The PDK used here is ASAP7 with modified .lib files: the timing, capacitance and power values were changed, while the .lef, .gds and wire RC files are unchanged. All results below are for the modified .lib, and differ from what the original PDK gives.

`config.mk`:
```
export PLATFORM = asap7
export DESIGN_NAME = bus_read_serializer
export DESIGN_NICKNAME = d
export VERILOG_FILES = /design/src/rtl/bus_read_serializer_pkg.sv /design/src/rtl/bus_read_serializer_bit_timer.sv /design/src/rtl/bus_read_serializer.sv
export SDC_FILE = /design/constraint.sdc
export NUM_CORES = 1
export LEC_CHECK = 0
export ABC_CLOCK_PERIOD_IN_PS = 200
export BC_NLDM_LIB_FILES = /design/modified/asap7sc7p5t_AO_RVT_FF_nldm_211120.lib /design/modified/asap7sc7p5t_INVBUF_RVT_FF_nldm_220122.lib /design/modified/asap7sc7p5t_OA_RVT_FF_nldm_211120.lib /design/modified/asap7sc7p5t_SIMPLE_RVT_FF_nldm_211120.lib /design/modified/asap7sc7p5t_SEQ_RVT_FF_nldm_220123.lib
export BUFFER_PORTS_ARGS = -buffer_cell BUFx2_ASAP7_75t_R
export CAP_MARGIN = 20
export CORE_AREA = 0.8 0.8 11.1 11.3
export CORNER = BC
export DETAILED_ROUTE_END_ITERATION = 16
export DIE_AREA = 0 0 11.9 12.1
export PLACE_DENSITY = 0.7
export SLEW_MARGIN = 10
export SYNTH_ARGS = -nofsm -noshare
export SYNTH_HDL_FRONTEND = slang
export SYNTH_SLANG_ARGS = --single-unit
```
`constraint.sdc`:
```
# times in ps, capacitances in fF
create_clock -name clock -period 200 [get_ports clock]
set_input_delay 60 -clock clock [delete_from_list [all_inputs] [get_ports clock]]
set_output_delay 60 -clock clock [all_outputs]
set_load 3 [all_outputs]
```
`src/rtl/bus_read_serializer_pkg.sv`:
```
// Shared constants for the bus read serializer: FSM state codes and bit-cell timing.
package bus_read_serializer_pkg;

    localparam logic [2:0] RST0 = 3'd0;
    localparam logic [2:0] RST1 = 3'd1;
    localparam logic [2:0] RST2 = 3'd2;
    localparam logic [2:0] RST3 = 3'd3;
    localparam logic [2:0] RST4 = 3'd4;

    localparam int TIMER_W        = 5;
    localparam int BIT_PERIOD     = 28;
    localparam int CLK_PW         = 6;
    localparam int DATA_LO        = 14;
    localparam int DATA_HI        = 19;
    localparam int PREAMBLE_BITS  = 120;
    localparam int POSTAMBLE_BITS = 16;

    function automatic logic in_data_window(input logic [TIMER_W-1:0] t);
        return (t >= TIMER_W'(DATA_LO)) && (t <= TIMER_W'(DATA_HI));
    endfunction

endpackage

```
`src/rtl/bus_read_serializer_bit_timer.sv`:
```
// Bit-cell timer: counts 0..BIT_PERIOD-1 while enabled and shapes the read clock pulse.
module busread_bit_timer
    import bus_read_serializer_pkg::*;
(
    input  logic               clock,
    input  logic               reset,
    input  logic               enable,
    output logic [TIMER_W-1:0] timer,
    output logic               cell_start,
    output logic               clk_pulse
);

    assign cell_start = enable && (timer == '0);

    always_ff @(posedge clock) begin
        if (reset) begin
            timer     <= '0;
            clk_pulse <= 1'b0;
        end else if (!enable) begin
            timer     <= '0;
            clk_pulse <= 1'b0;
        end else begin
            timer     <= (timer == TIMER_W'(BIT_PERIOD - 1)) ? '0 : timer + 1'b1;
            clk_pulse <= (timer < TIMER_W'(CLK_PW));
        end
    end

endmodule

```
`src/rtl/bus_read_serializer.sv`:
```
// Serializes DRAM sector words onto the active-low read clock/data bus with preamble, sync and postamble.
//   state | meaning
//   RST0  | idle, bus high
//   RST1  | preamble, 120 zero cells
//   RST2  | sync, one 1 cell
//   RST3  | data words, 16 cells each, LSB first
//   RST4  | postamble, 16 zero cells
module bus_read_serializer
    import bus_read_serializer_pkg::*;
(
    input  logic        clock,
    input  logic        reset,
    input  logic        Selected_Ready,
    input  logic        write_selected_ready,
    input  logic        clkenbl_sector,
    input  logic [15:0] data_length,
    input  logic [15:0] dram_readdata,
    input  logic        dram_readdata_valid,
    output logic        load_address_busread,
    output logic        dram_read_enbl_busread,
    output logic        BUS_RD_CLK_L,
    output logic        BUS_RD_DATA_L,
    output logic        read_underrun,
    output logic [7:0]  brs_debug
);

    logic [2:0]         state;
    logic [TIMER_W-1:0] timer;
    logic               cell_start;
    logic               clk_pulse;
    logic [6:0]         cell_cnt;
    logic [11:0]        word_cnt;
    logic [15:0]        shift_reg;
    logic [15:0]        buf_data;
    logic               buf_valid;
    logic               req_outstanding;
    logic               run;
    logic               start;
    logic               cell_end;
    logic               load_pt;
    logic               issue_req;
    logic               strobe_ok;
    logic               cur_bit;
    logic               unused_len_bits;

    assign unused_len_bits = ^data_length[3:0];

    // Any loss of drive readiness or a write in progress drops the transmission at once.
    assign run       = (state != RST0) && Selected_Ready && !write_selected_ready;
    assign start     = (state == RST0) && clkenbl_sector && Selected_Ready && !write_selected_ready;
    assign cell_end  = run && (timer == TIMER_W'(BIT_PERIOD - 1));
    assign load_pt   = run && (state == RST3) && cell_start && (cell_cnt == '0);
    assign issue_req = run && (((state == RST1) && load_address_busread) ||
                               (load_pt && (word_cnt != '0)));
    assign strobe_ok = dram_readdata_valid && req_outstanding && !start;

    assign brs_debug    = {5'd0, state};
    assign BUS_RD_CLK_L = ~clk_pulse;

    busread_bit_timer u_bit_timer (
        .clock      (clock),
        .reset      (reset),
        .enable     (run),
        .timer      (timer),
        .cell_start (cell_start),
        .clk_pulse  (clk_pulse)
    );

    always_comb begin
        cur_bit = 1'b0;
        case (state)
            RST2:    cur_bit = 1'b1;
            RST3:    cur_bit = shift_reg[0];
            default: cur_bit = 1'b0;
        endcase
    end

    always_ff @(posedge clock) begin
        if (reset) begin
            state    <= RST0;
            cell_cnt <= '0;
            word_cnt <= '0;
        end else if (start) begin
            state    <= RST1;
            cell_cnt <= '0;
            word_cnt <= data_length[15:4];
        end else if (!run) begin
            state    <= RST0;
            cell_cnt <= '0;
        end else if (cell_end) begin
            case (state)
                RST1: begin
                    if (cell_cnt == 7'(PREAMBLE_BITS - 1)) begin
                        state    <= RST2;
                        cell_cnt <= '0;
                    end else begin
                        cell_cnt <= cell_cnt + 7'd1;
                    end
                end
                RST2: begin
                    state    <= RST3;
                    cell_cnt <= '0;
                end
                RST3: begin
                    if (cell_cnt == 7'd15) begin
                        cell_cnt <= '0;
                        if (word_cnt == '0) state <= RST4;
                        else                word_cnt <= word_cnt - 12'd1;
                    end else begin
                        cell_cnt <= cell_cnt + 7'd1;
                    end
                end
                RST4: begin
                    if (cell_cnt == 7'(POSTAMBLE_BITS - 1)) begin
                        state    <= RST0;
                        cell_cnt <= '0;
                    end else begin
                        cell_cnt <= cell_cnt + 7'd1;
                    end
                end
                default: state <= RST0;
            endcase
        end
    end

    always_ff @(posedge clock) begin
        if (reset) begin
            shift_reg       <= '0;
            buf_data        <= '0;
            buf_valid       <= 1'b0;
            req_outstanding <= 1'b0;
            read_underrun   <= 1'b0;
        end else begin
            if (start) begin
                read_underrun <= 1'b0;
                buf_valid     <= 1'b0;
            end else if (load_pt) begin
                buf_valid <= 1'b0;
                if (buf_valid) begin
                    shift_reg <= buf_data;
                end else begin
                    shift_reg     <= '0;
                    read_underrun <= 1'b1;
                end
            end else if (cell_end) begin
                shift_reg <= shift_reg >> 1;
            end
            // A late word landing on the load cycle still fills the buffer for the next word.
            if (strobe_ok) begin
                buf_data  <= dram_readdata;
                buf_valid <= 1'b1;
            end
            if (start)          req_outstanding <= 1'b0;
            else if (issue_req) req_outstanding <= 1'b1;
            else if (strobe_ok) req_outstanding <= 1'b0;
        end
    end

    always_ff @(posedge clock) begin
        if (reset) begin
            load_address_busread   <= 1'b0;
            dram_read_enbl_busread <= 1'b0;
            BUS_RD_DATA_L          <= 1'b1;
        end else begin
            load_address_busread   <= start;
            dram_read_enbl_busread <= issue_req;
            BUS_RD_DATA_L          <= !(run && cur_bit && in_data_window(timer));
        end
    end

endmodule

```
`asap7_excerpts/config.mk`:
```
# Excerpt of asap7/config.mk
# A value set with ?= is a default, which the design's own settings replace.
export DONT_USE_CELLS          = *x1p*_ASAP7* *xp*_ASAP7*
export DONT_USE_CELLS          += SDF* ICG*
export IO_PLACER_H             ?= M4
export IO_PLACER_V             ?= M5
export MIN_ROUTING_LAYER       ?= M2
export MIN_CLK_ROUTING_LAYER   ?= M4
export MAX_ROUTING_LAYER       ?= M7
```
`asap7_excerpts/tech.lef`:
```
# Excerpt of asap7/lef/asap7_tech_1x_201209.lef
LAYER M1
  TYPE ROUTING ;
  DIRECTION VERTICAL ;
  PITCH 0.036 ;
  WIDTH 0.018 ;
END M1
LAYER M2
  TYPE ROUTING ;
  DIRECTION HORIZONTAL ;
  WIDTH 0.018 ;
  PITCH 0.045 0.036 ;
END M2
LAYER M3
  TYPE ROUTING ;
  DIRECTION VERTICAL ;
  PITCH 0.036 ;
  WIDTH 0.018 ;
END M3
LAYER M4
  TYPE ROUTING ;
  DIRECTION HORIZONTAL ;
  PITCH 0.048 ;
  WIDTH 0.024 ;
END M4
LAYER M5
  TYPE ROUTING ;
  DIRECTION VERTICAL ;
  PITCH 0.048 ;
  WIDTH 0.024 ;
END M5
LAYER M6
  TYPE ROUTING ;
  DIRECTION HORIZONTAL ;
  PITCH 0.064 ;
  WIDTH 0.032 ;
END M6
LAYER M7
  TYPE ROUTING ;
  DIRECTION VERTICAL ;
  PITCH 0.064 ;
  WIDTH 0.032 ;
  TYPE ROUTING ;
  DIRECTION VERTICAL ;
END M7
# Excerpt of asap7/lef/asap7sc7p5t_28_R_1x_220121a.lef
SITE asap7sc7p5t
  CLASS CORE ;
  SIZE 0.054 BY 0.270 ;
END asap7sc7p5t
```
`asap7_excerpts/setRC.tcl`:
```
# Excerpt of asap7/setRC.tcl
# Resistance in kohm and capacitance in fF, per um of wire. Final timing uses extracted values instead.
set_layer_rc -layer M2 -resistance 4.62311E-02 -capacitance 1.84542E-01
set_layer_rc -layer M3 -resistance 3.63251E-02 -capacitance 1.53955E-01
set_layer_rc -layer M4 -resistance 2.03083E-02 -capacitance 1.89434E-01
set_layer_rc -layer M5 -resistance 1.93005E-02 -capacitance 1.71593E-01
set_layer_rc -layer M6 -resistance 1.18619E-02 -capacitance 1.76146E-01
set_layer_rc -layer M7 -resistance 1.25311E-02 -capacitance 1.47030E-01
set_wire_rc -signal -resistance 3.23151E-02 -capacitance 1.73323E-01
set_wire_rc -clock -resistance 5.13971E-02 -capacitance 1.44549E-01
```
`asap7_excerpts/modified/cells.lib`:
```
/* Modified .lib (not the original ASAP7 values) */
/* An excerpt, not the whole library; the values are the modified ones that the flow read. It holds,
   for a selection of cell families, the type with the most instances after synthesis. Some cells of
   the worst setup path after layout are included. Some of that path's arcs have their delay table,
   with only the index points near the path's slews and loads. Of an arc's conditions, only those
   that set its delay on the path are kept. Further tables are examples, with their first few index
   points only. All files have the units and conditions of the first. Everything else is left out.
   */
/* /design/modified/asap7sc7p5t_AO_RVT_FF_nldm_211120.lib (modified) */
library (asap7sc7p5t_AO_RVT_FF_nldm_211120) {
  delay_model : table_lookup;
  capacitive_load_unit (1,ff);
  leakage_power_unit : "1pW";
  time_unit : "1ps";
  voltage_unit : "1V";
  nom_voltage : 0.77;
  lu_table_template (delay_template_7x7_x1) {
    variable_1 : input_net_transition;
    variable_2 : total_output_net_capacitance;
  }
  cell (AO21x1_ASAP7_75t_R) {
    area : 0.08748;
    leakage_power () {
      value : 95.9577;
    }
    pin (Y) {
      direction : output;
      function : "(A1 * A2) + (B)";
      timing () {
        related_pin : "A1";
        timing_sense : positive_unate;
        timing_type : combinational;
        cell_rise (delay_template_7x7_x1) {
          index_1 ("5, 10");
          index_2 ("0.72, 1.44, 2.88");
          values ( \
            "11.9363, 14.1383, 18.0824", \
            "12.7862, 14.9918, 18.9307" \
          );
        }
      }
    }
    pin (A1) {
      direction : input;
      capacitance : 0.595208;
    }
    pin (A2) {
      direction : input;
      capacitance : 0.608806;
    }
    pin (B) {
      direction : input;
      capacitance : 0.609084;
    }
  }
}
/* /design/modified/asap7sc7p5t_INVBUF_RVT_FF_nldm_220122.lib (modified) */
library (asap7sc7p5t_INVBUF_RVT_FF_nldm_211120) {
  lu_table_template (delay_template_7x7_x1) {
    variable_1 : input_net_transition;
    variable_2 : total_output_net_capacitance;
  }
  cell (BUFx2_ASAP7_75t_R) {
    area : 0.0729;
    leakage_power () {
      value : 78.2807;
    }
    pin (Y) {
      direction : output;
      function : "A";
      timing () {
        related_pin : "A";
        timing_sense : positive_unate;
        timing_type : combinational;
        cell_rise (delay_template_7x7_x1) {
          index_1 ("5, 10");
          index_2 ("1.44, 2.88, 5.76");
          values ( \
            "9.23976, 10.905, 13.8578", \
            "10.35, 12.011, 14.9656" \
          );
        }
      }
    }
    pin (A) {
      direction : input;
      capacitance : 0.68091;
    }
  }
  cell (INVx1_ASAP7_75t_R) {
    area : 0.04374;
    leakage_power () {
      value : 35.8778;
    }
    pin (Y) {
      direction : output;
      function : "!A";
      timing () {
        related_pin : "A";
        timing_sense : negative_unate;
        timing_type : combinational;
        cell_rise (delay_template_7x7_x1) {
          index_1 ("5, 10, 20");
          index_2 ("0.72, 1.44");
          values ( \
            "4.53029, 6.25288", \
            "5.8195, 7.71972", \
            "7.64398, 10.168" \
          );
        }
      }
    }
    pin (A) {
      direction : input;
      capacitance : 0.74525;
    }
  }
}
/* /design/modified/asap7sc7p5t_OA_RVT_FF_nldm_211120.lib (modified) */
library (asap7sc7p5t_OA_RVT_FF_nldm_211120) {
  lu_table_template (delay_template_7x7_x1) {
    variable_1 : input_net_transition;
    variable_2 : total_output_net_capacitance;
  }
  power_lut_template (power_template_7x7_x1) {
    variable_1 : input_transition_time;
    variable_2 : total_output_net_capacitance;
  }
  cell (OA211x2_ASAP7_75t_R) {
    area : 0.11664;
    pin (Y) {
      direction : output;
      function : "(A1 * B * C) + (A2 * B * C)";
      timing () {
        related_pin : "C";
        timing_sense : positive_unate;
        timing_type : combinational;
        when : "(A1 * A2 * B)";
        cell_fall (delay_template_7x7_x1) {
          index_1 ("20, 40");
          index_2 ("1.44, 2.88");
          values ( \
            "21.4074, 23.3655", \
            "26.1608, 28.1203" \
          );
        }
      }
    }
    pin (A1) {
      direction : input;
      capacitance : 0.703516;
    }
    pin (A2) {
      direction : input;
      capacitance : 0.741545;
    }
    pin (B) {
      direction : input;
      capacitance : 0.568122;
    }
    pin (C) {
      direction : input;
      capacitance : 0.581439;
    }
  }
  cell (OA21x2_ASAP7_75t_R) {
    area : 0.10206;
    leakage_power () {
      value : 132.6;
    }
    pin (Y) {
      direction : output;
      function : "(A1 * B) + (A2 * B)";
      internal_power () {
        related_pin : "B";
        when : "(!A1 * A2)";
        rise_power (power_template_7x7_x1) {
          index_1 ("5, 10");
          index_2 ("1.44, 2.88, 5.76");
          values ( \
            "0.161403, 0.168872, 0.177196", \
            "0.157017, 0.163991, 0.172757" \
          );
        }
      }
    }
    pin (A1) {
      direction : input;
      capacitance : 0.803864;
    }
    pin (A2) {
      direction : input;
      capacitance : 0.843037;
    }
    pin (B) {
      direction : input;
      capacitance : 0.827217;
    }
  }
}
/* /design/modified/asap7sc7p5t_SIMPLE_RVT_FF_nldm_211120.lib (modified) */
library (asap7sc7p5t_SIMPLE_RVT_FF_nldm_250407) {
  lu_table_template (delay_template_7x7) {
    variable_1 : input_net_transition;
    variable_2 : total_output_net_capacitance;
  }
  power_lut_template (power_template_7x7) {
    variable_1 : input_transition_time;
    variable_2 : total_output_net_capacitance;
  }
  cell (AND2x2_ASAP7_75t_R) {
    area : 0.08748;
    cell_leakage_power : 113.323;
    leakage_power () {
      value : 113.323;
    }
    pin (Y) {
      direction : output;
      function : "(A * B)";
      timing () {
        related_pin : "A";
        timing_sense : positive_unate;
        timing_type : combinational;
        cell_rise (delay_template_7x7) {
          index_1 ("5, 10");
          index_2 ("1.44, 2.88, 5.76");
          values ( \
            "16.419, 19.2304, 24.0801", \
            "17.5149, 20.3236, 25.167" \
          );
        }
      }
    }
    pin (A) {
      direction : input;
      capacitance : 0.52594;
    }
    pin (B) {
      direction : input;
      capacitance : 0.53662;
    }
  }
  cell (NAND2x1_ASAP7_75t_R) {
    area : 0.08748;
    cell_leakage_power : 78.8646;
    leakage_power () {
      value : 78.8646;
    }
    pin (Y) {
      direction : output;
      function : "(!A) + (!B)";
      timing () {
        related_pin : "A";
        timing_sense : negative_unate;
        timing_type : combinational;
        cell_rise (delay_template_7x7) {
          index_1 ("5, 10");
          index_2 ("0.72, 1.44");
          values ( \
            "5.9713, 7.51304", \
            "7.23336, 8.78431" \
          );
        }
      }
      internal_power () {
        related_pin : "B";
        rise_power (power_template_7x7) {
          index_1 ("5, 10");
          index_2 ("0.72, 1.44, 2.88");
          values ( \
            "0.269352, 0.294488, 0.317488", \
            "0.245665, 0.267473, 0.29284" \
          );
        }
      }
    }
    pin (A) {
      direction : input;
      capacitance : 0.917133;
    }
    pin (B) {
      direction : input;
      capacitance : 0.918467;
    }
  }
  cell (NOR2x1_ASAP7_75t_R) {
    area : 0.08748;
    cell_leakage_power : 45.8729;
    leakage_power () {
      value : 45.8729;
    }
    pin (Y) {
      direction : output;
      function : "(!A * !B)";
      timing () {
        related_pin : "B";
        timing_sense : negative_unate;
        timing_type : combinational;
        cell_rise (delay_template_7x7) {
          index_1 ("5, 10");
          index_2 ("0.72, 1.44");
          values ( \
            "5.19654, 6.90378", \
            "6.39515, 8.20419" \
          );
        }
      }
    }
    pin (A) {
      direction : input;
      capacitance : 1.22017;
    }
    pin (B) {
      direction : input;
      capacitance : 1.23669;
    }
  }
  cell (OR3x1_ASAP7_75t_R) {
    area : 0.08748;
    cell_leakage_power : 58.2454;
    leakage_power () {
      value : 58.2454;
    }
    pin (Y) {
      direction : output;
      function : "(A) + (B) + (C)";
      timing () {
        related_pin : "C";
        timing_sense : positive_unate;
        timing_type : combinational;
        cell_fall (delay_template_7x7) {
          index_1 ("5, 10, 20");
          index_2 ("1.44, 2.88");
          values ( \
            "24.3236, 28.9662", \
            "25.2865, 29.9279", \
            "27.1296, 31.7732" \
          );
        }
      }
    }
    pin (A) {
      direction : input;
      capacitance : 0.588326;
    }
    pin (B) {
      direction : input;
      capacitance : 0.551868;
    }
    pin (C) {
      direction : input;
      capacitance : 0.581641;
    }
  }
  cell (OR4x1_ASAP7_75t_R) {
    area : 0.10206;
    pin (Y) {
      direction : output;
      function : "(A) + (B) + (C) + (D)";
      timing () {
        related_pin : "A";
        timing_sense : positive_unate;
        timing_type : combinational;
        cell_fall (delay_template_7x7) {
          index_1 ("10, 20, 40");
          index_2 ("1.44, 2.88");
          values ( \
            "27.9344, 33.056", \
            "30.8673, 35.9836", \
            "36.2937, 41.5021" \
          );
        }
      }
    }
    pin (A) {
      direction : input;
      capacitance : 0.591237;
    }
    pin (B) {
      direction : input;
      capacitance : 0.552281;
    }
    pin (C) {
      direction : input;
      capacitance : 0.551101;
    }
    pin (D) {
      direction : input;
      capacitance : 0.567399;
    }
  }
  cell (TIELOx1_ASAP7_75t_R) {
    area : 0.04374;
    cell_leakage_power : 1.14819;
    leakage_power () {
      value : 1.14819;
    }
    pin (L) {
      direction : output;
      function : "0";
    }
  }
  cell (XOR2x2_ASAP7_75t_R) {
    area : 0.16038;
    cell_leakage_power : 113.558;
    leakage_power () {
      value : 113.558;
    }
    pin (Y) {
      direction : output;
      function : "(A * !B) + (!A * B)";
      timing () {
        related_pin : "A";
        timing_sense : non_unate;
        timing_type : combinational;
        cell_rise (delay_template_7x7) {
          index_1 ("5, 10");
          index_2 ("1.44, 2.88");
          values ( \
            "20.6544, 22.966", \
            "21.9664, 24.2817" \
          );
        }
      }
    }
    pin (A) {
      direction : input;
      capacitance : 1.25474;
    }
    pin (B) {
      direction : input;
      capacitance : 1.36299;
    }
  }
}
/* /design/modified/asap7sc7p5t_SEQ_RVT_FF_nldm_220123.lib (modified) */
library (asap7sc7p5t_SEQ_RVT_FF_nldm_220123) {
  lu_table_template (delay_template_7x7) {
    variable_1 : input_net_transition;
    variable_2 : total_output_net_capacitance;
  }
  power_lut_template (passive_power_template_7x1) {
    variable_1 : input_transition_time;
  }
  cell (DFFHQNx1_ASAP7_75t_R) {
    area : 0.2916;
    leakage_power () {
      value : 114.53;
    }
    pin (QN) {
      direction : output;
      function : "IQN";
      timing () {
        related_pin : "CLK";
        timing_sense : non_unate;
        timing_type : rising_edge;
        cell_fall (delay_template_7x7) {
          index_1 ("10, 20, 40");
          index_2 ("1.44, 2.88");
          values ( \
            "29.1073, 33.6141", \
            "31.2258, 35.7278", \
            "34.2844, 38.7853" \
          );
        }
      }
    }
    pin (CLK) {
      direction : input;
      capacitance : 0.678613;
      internal_power () {
        when : "(!D * !QN)";
        fall_power (passive_power_template_7x1) {
          index_1 ("5, 10");
          values ( \
            "0.459861, 0.456149" \
          );
        }
      }
    }
    pin (D) {
      direction : input;
      capacitance : 0.807755;
    }
    ff (IQN,IQNN) {
      clocked_on : "CLK";
      next_state : "!D";
    }
  }
}
```
Results with the modified .lib:
* The excerpt's cells in the synthesized netlist *
instances and area
  cell type         count  area of all instances (µm²)
  DFFHQNx1          66     19.246
  INVx1             34     1.487
  BUFx2             32     2.333
  OA21x2            30     3.062
  NAND2x1           28     2.449
  NOR2x1            26     2.274
  OA211x2           24     2.799
  AND2x2            18     1.575
  AO21x1            14     1.225
  OR3x1             12     1.050
  OR4x1             7      0.714
  XOR2x2            5      0.802
  TIELOx1           1      0.044
  other types (19)  87     10.366
  all cells         384    49.426

* Slew, load and delay along the final worst setup path *
With extracted wires. A load is pins plus wire; the timer also models wire resistance, so a delay can differ from the table's value at that load.

launch
  kind = register to register
  launch clock arrival = 34.5 ps

arc by arc
  cell type  arc      edges       input wire delay (ps)  input transition (ps)  load (fF)  arc delay (ps)  arrival at the output (ps)
  DFFHQNx1   CLK->QN  rise->fall  0.0                    20.5                   1.51       31.5            66.0
  OR3x1      C->Y     fall->fall  0.1                    13.9                   1.62       26.5            92.6
  OR4x2      B->Y     fall->fall  0.2                    14.5                   4.92       41.8            134.6
  OR4x1      B->Y     fall->fall  0.9                    24.7                   0.77       30.4            165.9
  OR4x1      A->Y     fall->fall  0.1                    11.1                   2.54       32.1            198.0
  OA211x2    C->Y     fall->fall  0.2                    21.4                   1.34       21.6            219.8
  NOR2x1     B->Y     fall->rise  0.1                    7.3                    0.93       6.2             226.2

end of the path
  arrival time = 226.2 ps
  data required time = 227.0 ps
  path slack = 0.8 ps

Results with the modified .lib:
==> flow_results.org <==
** Yosys
- After synthesis, the mean cell area works out to 0.129 um^2.
- Post-synthesis sequential element count :: 66
- For this run, the register share of the synthesized area comes to 0.389.
- After synthesis, the largest family of logic cells by area is simple AND/OR/NAND/NOR gates.
- Parity-gate share of the synthesized area counting xor and xnor cells :: 0.0260
- Synthesized netlist cell count :: ~380
- Most area-hungry cell type in the Yosys netlist :: DFFHQNx1_ASAP7_75t_R
- The post-synthesis compound-gate area fraction is 0.240.
- Adder-Cell Fraction of Synth Area :: 0
- Of the post-synthesis cell area, the dominant cell type holds 0.389.
- Warning count from the yosys run :: 1
- Synth top area cells :: DFFHQNx1_ASAP7_75t_R (39%), OA21x2_ASAP7_75t_R (6.2%), OA211x2_ASAP7_75t_R (5.7%)
- Simple-Gate Fraction of Synth Area :: 0.263
- Cell variety after synth :: 32
- The most used flip-flop cell after synthesis is DFFHQNx1_ASAP7_75t_R.
- Share of flip-flops with an asynchronous set or reset after synthesis :: 0
- The cell area that synthesis handed to floorplanning was ~50 um^2.

** Place
- After legalization and detailed placement, the total HPWL measured 674 um.
- In this run the cell area measured after placement is 57.1 um^2.
- At the end of routability-driven placement, the weighted congestion stood at roughly 0.55.
- After detailed placement, the design holds a cell count of 520.
- The count of buffers added on input and output ports is 41.

** Clocking
- The H-tree generated during clock tree synthesis spans 3 levels.
- TritonCTS buffer count :: 9
- The number of hold buffers added after CTS was 0.
- TritonCTS built the clock tree.
- Clock Tree Buf Depth :: 2
- Clock Latency Late Sink :: 35 ps
- The tree built by TritonCTS fans out to 66 sinks.
- Clock input transition at the sequential cells of the worst setup and hold paths :: 21 ps
- In this run the clock root is driven by a BUFx2_ASAP7_75t_R.

** Power
- Proportion of total power due to net switching :: 0.394
- VDD IR max :: 3.17 mV
- The internal portion of the total power is 426 uW.
- The share of total power dissipated in combinational logic is 0.147.
- Summed over all nets, the switching power comes to 277 uW.
- Proportion of power drawn by flip-flops and latches :: 0.458
- The analysis attributes to cell leakage a power of around 40 nW.
- The share of total power dissipated in the clock network is 0.396.
- Dividing total power by cell area gives a power density of 12000 nW/um^2.

** Die
- Chip height :: 12.1 um
- The floorplan has 38 rows.
- Die Footprint :: 144 um^2
- The floorplan step set the die width to 11.9 um.
- Effective utilization at floorplan :: 0.470
- The region available for standard cell placement spans ~110 um^2.
- slightly above 50 I/O pins were placed.

** Finish
- Most common cell after layout, fill and taps aside :: DFFHQNx1_ASAP7_75t_R
- The number of antenna diodes in the final layout is 0.
- Sequential cell area :: 19.3 um^2
- With fillers left out, the area of the finished cells amounts to around 60 um^2.
- In the final layout, the share of cells above drive strength 1 is 0.461.
- Top library cells by usage in the layout, fill and taps aside :: DFFHQNx1_ASAP7_75t_R (65), BUFx2_ASAP7_75t_R (51), BUFx3_ASAP7_75t_R (44), INVx1_ASAP7_75t_R (33), OA21x2_ASAP7_75t_R (30)
- Multi-input logic area :: 26.3 um^2
- Area growth from synthesis to final layout :: 18.7%
- Non-Filler Instances :: 538
- The filler cells instantiated in the layout total 591.
- In the final design database the tool counted between 400 and 500 nets.

** Timing
- Of the available clock period, the critical path in the final layout requires 0.996.
- Worst slew margin :: 0.743
- Hold timing on the final database bottoms out at a slack of roughly 36 ps.
- RSZ-0062 raised after global routing :: yes
- Max-slew violation count :: 0
- The number of endpoints with negative hold slack in the final report came to 0.
- At the pin with the least slew margin, the transition time is 82.2 ps.
- Post-route clock skew :: roughly 2.8 ps
- Time the worst path needs with I/O delays and setup :: between 150 and 200 ps
- Timing would allow up to 5.02 GHz.
- Final setup TNS :: 0 ps
- Setup violations remaining at the end of the flow were counted as 0.

** Critical path
- CP Data Required Time :: between 200 and 250 ps
- Destination of the worst register-to-register timing path :: word_cnt[8]
- Max Fanout on Critical Path :: 6
- Counting cells, the worst reg-to-reg path comes to 6.
- Worst EP arrival :: about 230 ps
- Category of the most critical setup path :: reg -> reg
- STA classifies the critical path startpoint as a flop.
- STA classifies the critical path endpoint as a flop.
- Startpoint of the worst-slack reg-to-reg timing path :: cell_cnt[0]
- FF-to-FF setup slack :: 0.8 ps
- Setup crit end :: word_cnt[8]
- Crit path launch :: cell_cnt[0]

** GRT
- Wire length of the first global-routing pass :: 1520 um
- Total global routing overflow :: 0
- Largest net degree at the start of global routing :: 34
- For this run, the total global-route usage over all layers was measured as 0.0808.
- Vias in the first global route :: 3583

** Outcome
- Result of the run :: finished, final reports clean

** Route
- Average vias per placed instance :: 7.03
- The first routing iteration left 78 violations.
- 1st-pass router iterations :: 2
- Routed via count :: 3782
- The detail route stage leaves a number of antenna-violating nets equal to 0.
- In the routed design, unresolved DRC markers number 0.
- Average routed wire per standard cell :: around 1.7 um
- Overall routed net length :: 919 um

** Flow run
- The tool flagged a number of max-cap violations equal to 0.

** Worst hold path
- Type of the tightest min-delay check :: in -> reg
cell families after synthesis:
family	count (synthesis)
AOI/OAI and AO/OA	104
xor gates and xnor gates	8
buffers and inverters	68
DFF	66
other	1
and+or+nand+nor	137
routing by layer:
| layer | vias to the layer above | GRT usage | wire length [um] |
|---|---|---|---|
| M1 | 1509 | - | - |
| M2 | 2049 | 0.184 | 365 |
| M3 | 183 | 0.157 | 445 |
| M4 | 41 | 0.0196 | 70 |
| M5 | 0 | 0.0365 | 37 |
| M6 | 0 | 0 | 0 |
| M7 | - | 0 | 0 |
worst min path at each step:
stage,endpoint,slack [ps],cells after the start,from
after floorplan,shift_reg[0],34,2,shift_reg[0]
after global placement,shift_reg[12],36,2,shift_reg[12]
after detailed placement,shift_reg[12],37,2,shift_reg[12]
after CTS,buf_data[4],35,2,dram_readdata[4]
after global routing,buf_data[4],34,2,dram_readdata[4]
final,buf_data[4],36,2,dram_readdata[4]
synth_stat cells (3+ instances only):
| cell type | count |
|---|---|
| NOR2x1_ASAP7_75t_R | 26 |
| XNOR2x2_ASAP7_75t_R | 3 |
| AO32x1_ASAP7_75t_R | 7 |
| AND4x1_ASAP7_75t_R | 8 |
| OR2x2_ASAP7_75t_R | 7 |
| OA21x2_ASAP7_75t_R | 30 |
| AND3x1_ASAP7_75t_R | 13 |
| XOR2x2_ASAP7_75t_R | 5 |
| OR4x1_ASAP7_75t_R | 7 |
| NOR3x1_ASAP7_75t_R | 3 |
| AO21x1_ASAP7_75t_R | 14 |
| DFFHQNx1_ASAP7_75t_R | 66 |
| OA33x2_ASAP7_75t_R | 13 |
| OR3x1_ASAP7_75t_R | 12 |
| INVx1_ASAP7_75t_R | 34 |
| AOI21x1_ASAP7_75t_R | 5 |
| BUFx2_ASAP7_75t_R | 32 |
| OR5x1_ASAP7_75t_R | 9 |
| OA211x2_ASAP7_75t_R | 24 |
| AND2x2_ASAP7_75t_R | 18 |
| NAND2x1_ASAP7_75t_R | 28 |
| OAI21x1_ASAP7_75t_R | 7 |
power by group through the flow:
stage	sequential, mW	clock, mW	combinational (mW)
after floorplan	0.334	0	0.0811
after global placement	0.334	0	0.102
after detailed placement	0.334	0	0.102
after CTS	0.322	0.281	0.103
after global routing	0.322	0.296	0.108
final	0.322	0.278	0.103
per-stage QoR:
stage                      util  setup WS (ps)  power, mW
after floorplan               -          -14.5      0.415
after global placement    0.542          -27.0      0.436
after detailed placement  0.542          -28.0      0.437
after CTS                 0.555         0.0717      0.705
after global routing      0.557          -6.14      0.726
final                     0.557          0.769      0.703
worst max-delay path, stage by stage, from the launching register on:
cell and delay, ps:
DFFHQNx1_ASAP7_75t_R 31, OR3x1_ASAP7_75t_R 27, OR4x2_ASAP7_75t_R 42, OR4x1_ASAP7_75t_R 30, OR4x1_ASAP7_75t_R 32, OA211x2_ASAP7_75t_R 22
NOR2x1_ASAP7_75t_R 6
final cells by class:
class                      count  area share
tie                            5     0.00373
clock inverter                 2     0.00323
sequential                    66       0.328
multi-input combinational    250       0.449
clock buffer                  12      0.0164
timing repair buffer          92       0.134
tap                           76      0.0378
inverter                      35      0.0281
repair_timing:
item | 4_1_cts | 5_1_grt
setup buffers | 2 | 1
hold endpoints to repair | 0 | 0
resized for setup | 0 | 2
pin swaps | 5 | 8
gates cloned | 0 | 1
endpoints found under the setup margin | 1 | 11
Power figures use the tool's default switching activity.
